## src/rtl/msgpass_waddr_gen_pkg.sv

```systemverilog
// msgpass_waddr_gen_pkg: sizing constants and FSM state type for the message-pass write path
package msgpass_waddr_gen_pkg;
  localparam int MSGPASS_LAYER_NUM = 4;
  localparam int MSGPASS_ROW_NUM = 8;
  localparam int MEMSHARE_DRC_NUM = 4;
  localparam int MSGPASS_BUFF_ADDR_WIDTH = 6;
  localparam int MSGPASS_SHARE_BASE = MSGPASS_LAYER_NUM * MSGPASS_ROW_NUM;
  typedef enum logic [1:0] {IDLE, RUN, DONE} waddr_state_t;
  function automatic int clog2_min1(input int n);
    return (n > 1) ? $clog2(n) : 1;
  endfunction
endpackage

```

## src/rtl/msgpass_waddr_gen_drc_enc.sv

```systemverilog
// msgpass_waddr_gen_drc_enc: one-hot to binary DRC slot encoder, lowest set bit wins
module msgpass_waddr_gen_drc_enc
  import msgpass_waddr_gen_pkg::*;
#(
  parameter int N = MEMSHARE_DRC_NUM,
  parameter int SW = clog2_min1(N)
) (
  input  logic [N-1:0]  i_onehot,
  output logic [SW-1:0] o_slot,
  output logic          o_multi_hot
);
  always_comb begin
    o_slot = '0;
    for (int i = N - 1; i >= 0; i--) o_slot = i_onehot[i] ? SW'(i) : o_slot;
  end
  assign o_multi_hot = |(i_onehot & (i_onehot - 1'b1));
endmodule

```

## src/rtl/msgpass_waddr_gen.sv

```systemverilog
// msgpass_waddr_gen: turns the SCU message stream into registered message-pass buffer writes,
// redirecting DRC-flagged words to the shared region
module msgpass_waddr_gen
  import msgpass_waddr_gen_pkg::*;
#(
  parameter int LAYER_NUM = MSGPASS_LAYER_NUM,
  parameter int ROW_NUM = MSGPASS_ROW_NUM,
  parameter int DRC_NUM = MEMSHARE_DRC_NUM,
  parameter int ADDR_WIDTH = MSGPASS_BUFF_ADDR_WIDTH,
  parameter int SHARE_BASE = LAYER_NUM * ROW_NUM,
  parameter int LID_W = clog2_min1(LAYER_NUM)
) (
  input  logic                  sys_clk,
  input  logic                  rst,
  input  logic                  wr_start_i,
  input  logic [LID_W-1:0]      layer_id_i,
  input  logic                  msg_valid_i,
  output logic                  msg_ready_o,
  input  logic [DRC_NUM-1:0]    is_drc_i,
  input  logic                  wr_stall_i,
  output logic [ADDR_WIDTH-1:0] waddr_o,
  output logic                  wen_o,
  output logic                  wdrc_o,
  output logic                  layer_done_o,
  output logic                  busy_o,
  output logic                  err_o
);
  localparam int RW = clog2_min1(ROW_NUM);
  localparam int SW = clog2_min1(DRC_NUM);
  waddr_state_t r_state;
  logic [LID_W-1:0] r_layer;
  logic [RW-1:0] r_row_cnt;
  logic [SW-1:0] w_slot;
  logic w_multi, w_drc, w_acc, w_last, w_load, w_bad_lid;
  logic [ADDR_WIDTH-1:0] w_norm, w_share;

  msgpass_waddr_gen_drc_enc #(.N(DRC_NUM), .SW(SW)) u_enc (
    .i_onehot(is_drc_i),
    .o_slot(w_slot),
    .o_multi_hot(w_multi)
  );

  assign msg_ready_o = (r_state == RUN) && !wr_stall_i;
  assign busy_o = r_state != IDLE;
  assign w_acc = msg_valid_i && msg_ready_o;
  assign w_last = 32'(r_row_cnt) == ROW_NUM - 1;
  // a start in DONE chains straight into the next layer without an IDLE bubble
  assign w_load = wr_start_i && (r_state != RUN);
  assign w_bad_lid = 32'(layer_id_i) >= LAYER_NUM;
  assign w_drc = |is_drc_i;
  assign w_norm = ADDR_WIDTH'(r_layer) * ADDR_WIDTH'(ROW_NUM) + ADDR_WIDTH'(r_row_cnt);
  assign w_share = ADDR_WIDTH'(SHARE_BASE) + ADDR_WIDTH'(w_slot);

  always_ff @(posedge sys_clk or posedge rst)
    if (rst) begin
      r_state <= IDLE;
      r_layer <= '0;
      r_row_cnt <= '0;
      waddr_o <= '0;
      wen_o <= 1'b0;
      wdrc_o <= 1'b0;
      layer_done_o <= 1'b0;
      err_o <= 1'b0;
    end else begin
      wen_o <= w_acc;
      wdrc_o <= w_acc && w_drc;
      layer_done_o <= w_acc && w_last;
      err_o <= err_o || (w_acc && w_multi) || (w_load && w_bad_lid);
      if (w_acc) waddr_o <= w_drc ? w_share : w_norm;
      if (w_load) begin
        r_state <= RUN;
        r_layer <= layer_id_i;
        r_row_cnt <= '0;
      end else if (r_state == DONE) r_state <= IDLE;
      else if (w_acc) begin
        r_row_cnt <= w_last ? '0 : r_row_cnt + 1'b1;
        r_state <= w_last ? DONE : RUN;
      end
    end
endmodule

```

## config.mk

```make
export PLATFORM = ihp-sg13g2
export DESIGN_NAME = msgpass_waddr_gen
export DESIGN_NICKNAME = d
export VERILOG_FILES = /design/src/rtl/msgpass_waddr_gen_pkg.sv /design/src/rtl/msgpass_waddr_gen_drc_enc.sv /design/src/rtl/msgpass_waddr_gen.sv
export SDC_FILE = /design/constraint.sdc
export NUM_CORES = 1
export LEC_CHECK = 0
export ABC_AREA = 0
export BUFFER_PORTS_ARGS = -buffer_cell sg13g2_buf_1
export CAP_MARGIN = 20
export CORE_AREA = 18 18 81 84
export DETAILED_ROUTE_END_ITERATION = 10
export DIE_AREA = 0 0 99 102
export HOLD_SLACK_MARGIN = 0.08
export REMOVE_ABC_BUFFERS = 1
export SYNTH_ARGS = -nofsm -noshare
export SYNTH_HDL_FRONTEND = slang
export SYNTH_SLANG_ARGS = --single-unit
```

## constraint.sdc

```tcl
create_clock -name sys_clk -period 1.4 [get_ports sys_clk]
set_input_delay 0.07 -clock sys_clk [delete_from_list [all_inputs] [get_ports sys_clk]]
set_output_delay 0.07 -clock sys_clk [all_outputs]
set_load 0.01 [all_outputs]
```

==> results of run 1 <==
worst paths after layout:
| check | endpoint | slack (ns) | cells past startpoint |
|---|---|---|---|
| worst max-delay path | err_o | 0.33 | 5 |
| worst min-delay path | waddr_o[4] | 0.09 | 2 |
| worst max register to register | err_o | 0.33 | 5 |
| worst min register to register | waddr_o[2] | 0.29 | 2 |
| max in group asynchronous | r_row_cnt[2] | 1.01 | 3 |
| min in group sys_clk | r_state[0] | 0.11 | 3 |
what timing repair did:
action / 4_1_cts / 5_1_grt
hold buffers: 2 / 0
setup buffers: 0 / 0
endpoints found under the hold margin: 2 / 0
layer usage:
layer	routed length, um	up-vias	global-route usage, %
Metal5	0	-	0
Metal1	-	321	-
Metal4	13	0	0
Metal3	918	6	5.46
Metal2	1360	250	9.59
power by group through the flow:
stage / Sequential (mW) / Clock, mW / Combinational, mW
final: 0.791 / 0.190 / 0.146
after global routing: 0.799 / 0.214 / 0.167
after CTS: 0.793 / 0.193 / 0.148
after detailed placement: 0.804 / 0 / 0.143
after floorplan: 0.800 / 0 / 0.0939
after global placement: 0.802 / 0 / 0.140
placed cells by master (no fill, tap or decap):
master,instances
nor2_1,4
nand2_1,5
nand3_1,1
o21ai_1,5
buf_1,25
dfrbpq_1,17
mux2_1,3
a21oi_1,4
nor3_1,7
nand2b_1,3
or2_1,5
dlygate4sd3_1,2
inv_2,1
inv_1,10
nor4_2,1
nand2b_2,1
nor4_1,1
and2_1,1
a21o_1,4
buf_2,5
and3_1,1
final cells by class:
| class | count | area [um^2] |
|---|---|---|
| clock inverter | 3 | 16.3 |
| sequential | 17 | 833 |
| clock buffer | 5 | 45.4 |
| multi-input combinational | 46 | 466 |
| timing repair buffer | 27 | 214 |
| fill | 264 | 2390 |
| inverter | 8 | 45.4 |
stage by stage:
stage | area, um^2 | util [%] | hold WS, ns | setup slack (ns) | total power, mW
4_1_cts | 1620 | 40.4 | 0.0907 | 0.324 | 1.13
6_report | 1620 | 40.4 | 0.0926 | 0.327 | 1.13
5_1_grt | 1620 | 40.4 | 0.0829 | 0.277 | 1.18
3_3_place_gp | 1530 | 38.1 | 0.263 | 0.389 | 0.942
3_5_place_dp | 1530 | 38.1 | 0.268 | 0.355 | 0.947
2_1_floorplan | 1340 | - | 0.178 | 0.515 | 0.894
state kept, by name, indices dropped and copies added (netlist names):
signal and count:
waddr_o 6, r_row_cnt 3, r_layer 2, r_state 2, err_o 1, layer_done_o 1
wdrc_o 1, wen_o 1
cells by family (layout without fill, tap and decap cells):
logic type             count (synthesis)  in the layout
buffers and inverters                  9             43
flip-flops                            17             17
AND/OR/NAND/NOR                       30             30
AO/OA/AOI/OAI                         13             13
multiplexers                           3              3
worst max-delay path: stages, from the launching register on:
cell	delay, ns
dfrbpq_1	0.20
nand2b_2	0.15
or2_1	0.21
buf_1	0.14
nor4_1	0.16
or2_1	0.09
==> summary.txt, run 1 <==
status -> complete, no violations
initial antenna violation count -> 0
Routed WL -> 2.29 mm
clock share of power -> 16.9%
CP Max Fanout -> 8
Flop pwr share -> 70.2%
clk slew on worst S/H paths -> 0.06 ns
PwrDens -> 696 mW/mm^2
Synth top cells by count -> 17 x dfrbpq_1, 7 x inv_1, 7 x nor3_1
DRC -> 0
H-Tree Depth -> 2
post-DP HPWL -> 1.83 mm
P_leak -> 153 nW
Resized cells post-CTS -> 0
Hold Fails Final Rpt -> 0
Tot GR Track Use -> 3.66%
placed insts -> 96
final setup vio count -> 0
fmax -> 0.932 GHz
Non-Filler Instances -> 106
WP data arrival -> 1.15 ns
Syn-to-layout area delta -> 19.2%
Period Utilization, post-route -> 76.6%
pin count of the biggest net entering global routing -> 9
root buf cell -> buf_2
most area-hungry cell type in the Yosys netlist -> dfrbpq_1
TritonCTS clock tree -> done
top-area cell type share of the netlist area -> 61.3%
Reg2Reg Launch Point -> r_state[1]
Sw Ratio -> 19.5%
CTS Buf Count -> 5
Internal -> 907 uW
RSZ-0062 raised after global routing -> false
Final ANT Viol Nets -> 0
Hold WC Path Type -> input port to asynchronous set/reset pin
Max-slew headroom -> 90.6%
sequential area share after synthesis -> 61.3%
1st-pass router iterations -> 4
die width -> 99 um
Ys Warns -> 1
max-fanout violation count -> 0
Compound-Gate Fraction of Synth Area -> 9.75%
Skew-Pair Late Insertion Delay -> 0.19 ns
xor/xnor share of the synthesized area -> 0%
setup_tns -> 0 ns
simple-gate share of the synthesized area -> 20.6%
vias -> 577
# rows -> 17
synthesized area -> 0.00136 mm^2
Initial Utilization -> 33.9%
Worst setup SP type -> flop
Synth area leaders -> dfrbpq_1 61%, nor3_1 4.7%, mux2_1 4.0%
via/cell ratio -> 5.44
critical path type -> flop to flop
syn_area_per_cell -> 18.9 um^2
CP endpoint kind -> flop
clk_skew -> 0.00845 ns
Die Ht -> 102 um
maximum VDD drop -> 2.81 mV
ANT cells -> 0
Max Root-Sink Buffers -> 2
largest family of logic cells by synthesized area -> simple AND/OR/NAND/NOR gates
first-pass GRT wire length -> 3.86 mm
library cells used by synthesis -> 19
Main synth FF type -> dfrbpq_1
share of layout cells above drive strength 1 -> 7.55%
initial DRC count -> 36
mux contribution to synthesized area -> 4.01%
Req. time, crit path -> 1.47 ns
sw power -> 220 uW
count leader, synth -> dfrbpq_1
Mapped Cells -> 72
Core Footprint -> 0.00401 mm^2
tap cells -> 0
RePlAce Congestion -> 0.474
Final nets -> 116
Synth Register Bits -> 17
vias in the first global route -> 619
IO Count -> 23
Die Area -> 0.0101 mm^2
Slew Limit Fails -> 0
Tmin final -> 1.07 ns
maxcap violations -> 0
crit path from -> r_state[1]
clock sink count -> 17
I/O Buffers -> 22
Logic pwr share -> 13.0%
grt ovf -> 0
drt wl/cell -> 21.6 um
Worst-Margin Slew -> 0.236 ns
(Power assumes the default switching activity.)
==> inputs of run 2 (changes only) <==
- clock period: 1.4 -> 1 ns (I/O delays scaled with it)
==> summary.txt, run 2 (synthesis results as in run 1) <==
Die Area -> 0.0101 mm^2 (unchanged)
# fillers -> 262 (-0.76%)
Tot GR Track Use -> 3.90% (+0.24 points)
Seq. cell area -> 833 um^2 (unchanged)
PwrDens -> 968 mW/mm^2 (+39%)
largest register by flop count -> waddr_o
grt ovf -> 0 (unchanged)
clock sink count -> 17 (unchanged)
IO Count -> 23 (unchanged)
clk_skew -> 0.00651 ns (-0.00194 ns)
footprint of the multi-input gates -> 472 um^2 (+1.2%)
final setup vio count -> 0 (unchanged)
most frequent cells in the layout -> 26 x buf_1, 17 x dfrbpq_1, 10 x inv_1
final worst slack -> 0.0932 ns (-0.234 ns)
Largest regs -> waddr_o (6), r_row_cnt (3)
vias in the first global route -> 638 (+3.1%)
Hold WC Path Type -> input port to flop
WP data arrival -> 0.98 ns (-0.17 ns)
initial DRC count -> 30 (-17%)
Period Utilization, post-route -> 90.7% (+14 points)
H-Tree Depth -> 2 (unchanged)
overall power -> 1.58 mW (+40%)
Worst setup SP type -> flop
tap cells -> 0 (unchanged)
Slew Limit Fails -> 0 (unchanged)
pre-CTS WS -> 0.116 ns (-0.239 ns)
Tmin final -> 0.907 ns (-0.166 ns)
TritonCTS clock tree -> done
initial antenna violation count -> 0 (unchanged)
maxcap violations -> 0 (unchanged)
Skew-Pair Late Insertion Delay -> 0.19 ns (about the same)
Syn-to-layout area delta -> 20.2%
CP endpoint kind -> flop
Reg2Reg Setup Slack -> 0.09 ns (-0.23 ns)
Final ANT Viol Nets -> 0 (unchanged)
most common cell after layout, fill and taps aside -> buf_1
I/O Buffers -> 22 (unchanged)
Non-Filler Instances -> 107 (+0.94%)
pin count of the biggest net entering global routing -> 8 (-1)
CTS Buf Count -> 5 (unchanged)
share of layout cells above drive strength 1 -> 9.35% (+1.8 points)
maximum VDD drop -> 5.18 mV (+84%)
status -> complete, no violations
fmax -> 1.10 GHz (+18%)
Max-slew headroom -> 91.1% (+0.54 points)
max reg flops -> 6 (unchanged)
Post-DP Area -> 0.00153 mm^2 (+0.48%)
Max Root-Sink Buffers -> 2 (unchanged)
root buf cell -> buf_2
max-fanout violation count -> 0 (unchanged)
die width -> 99 um (unchanged)
via/cell ratio -> 5.60 (+2.8%)
Die Ht -> 102 um (unchanged)
RSZ-0062 raised after global routing -> false
vias -> 599 (+3.8%)
first-pass GRT wire length -> 4.04 mm (+4.7%)
DRC -> 0 (unchanged)
CP Max Fanout -> 7 (-1)
placed insts -> 97 (+1.0%)
Final Cell Area -> 0.00163 mm^2 (+0.78%)
RePlAce Congestion -> 0.472 (-0.44%)
# rows -> 17 (unchanged)
Initial Utilization -> 33.9% (unchanged)
Req. time, crit path -> 1.07 ns (-0.40 ns)
Post-CTS Setup Bufs -> 0 (unchanged)
post-layout util -> 40.7% (+0.32 points)
Worst-Margin Slew -> 0.223 ns (-0.0136 ns)
P_leak -> 151 nW (-1.2%)
post-DP HPWL -> 1.91 mm (+4.6%)
ANT cells -> 0 (unchanged)
Core Footprint -> 0.00401 mm^2 (unchanged)
1st-pass router iterations -> 4 (unchanged)
Hold Fails Final Rpt -> 0 (unchanged)
drt wl/cell -> 23.2 um (+7.0%)
setup_tns -> 0 ns (unchanged)
worst hold-check slack -> 0.0835 ns (-0.00909 ns)
clk slew on worst S/H paths -> 0.06 ns (about the same)
Routed WL -> 2.48 mm (+8.0%)
critical path type -> flop to flop
Final nets -> 117 (+0.86%)
[run 2: changes by cell type in the layout (fill, tap and decap cells not counted)]
cell | previous run | this run
nand2_2 | 0 | 1
or2_2 | 0 | 1
or2_1 | 5 | 4
buf_1 | 25 | 26
nand2_1 | 5 | 4
[run 2: path summary, 6_finish.rpt]
kind | startpoint | to | depth (start not counted)
hold / removal | wr_start_i | r_state[0] | 3
max in group asynchronous | rst | r_state[0] | 3
min in group asynchronous | rst | r_row_cnt[1] | 2
setup reg to reg | r_state[1] | waddr_o[5] | 5
setup / recovery | r_state[1] | waddr_o[5] | 5
hold reg to reg | waddr_o[2] | waddr_o[2] | 2
[run 2: final cells by class]
cell class	count	area share, %
multi-input combinational	46	28.9
timing repair buffer	28	13.6
inverter	8	2.78
clock inverter	3	1.00
clock buffer	5	2.78
sequential	17	51.0
[run 2: critical path, cell delays in order (launching register included)]
cell	delay [ns]
dfrbpq_1	0.19
nand2b_2	0.11
or2_2	0.19
buf_1	0.13
nor2_1	0.09
a21o_1	0.08
[run 2: metal layers]
layer   up-vias  wire length, um  global-route usage [%]
Metal2      263             1490                    10.3
Metal1      323                -                       -
Metal3       13              944                    5.72
Metal4        0               41                       0
Metal5        -                0                       0
[run 2: power by group]
part / total (mW) / internal [mW] / switching [mW]
sequential: 1.11 / 1.06 / 0.0479
combinational: 0.208 / 0.102 / 0.106
clock: 0.261 / 0.108 / 0.153
total: 1.58 / 1.27 / 0.307
[run 2: timing repair]
action,CTS,global route
gates resized for setup,0,2
endpoints found under the hold margin,2,0
hold buffers,2,0
setup endpoints to repair,0,1
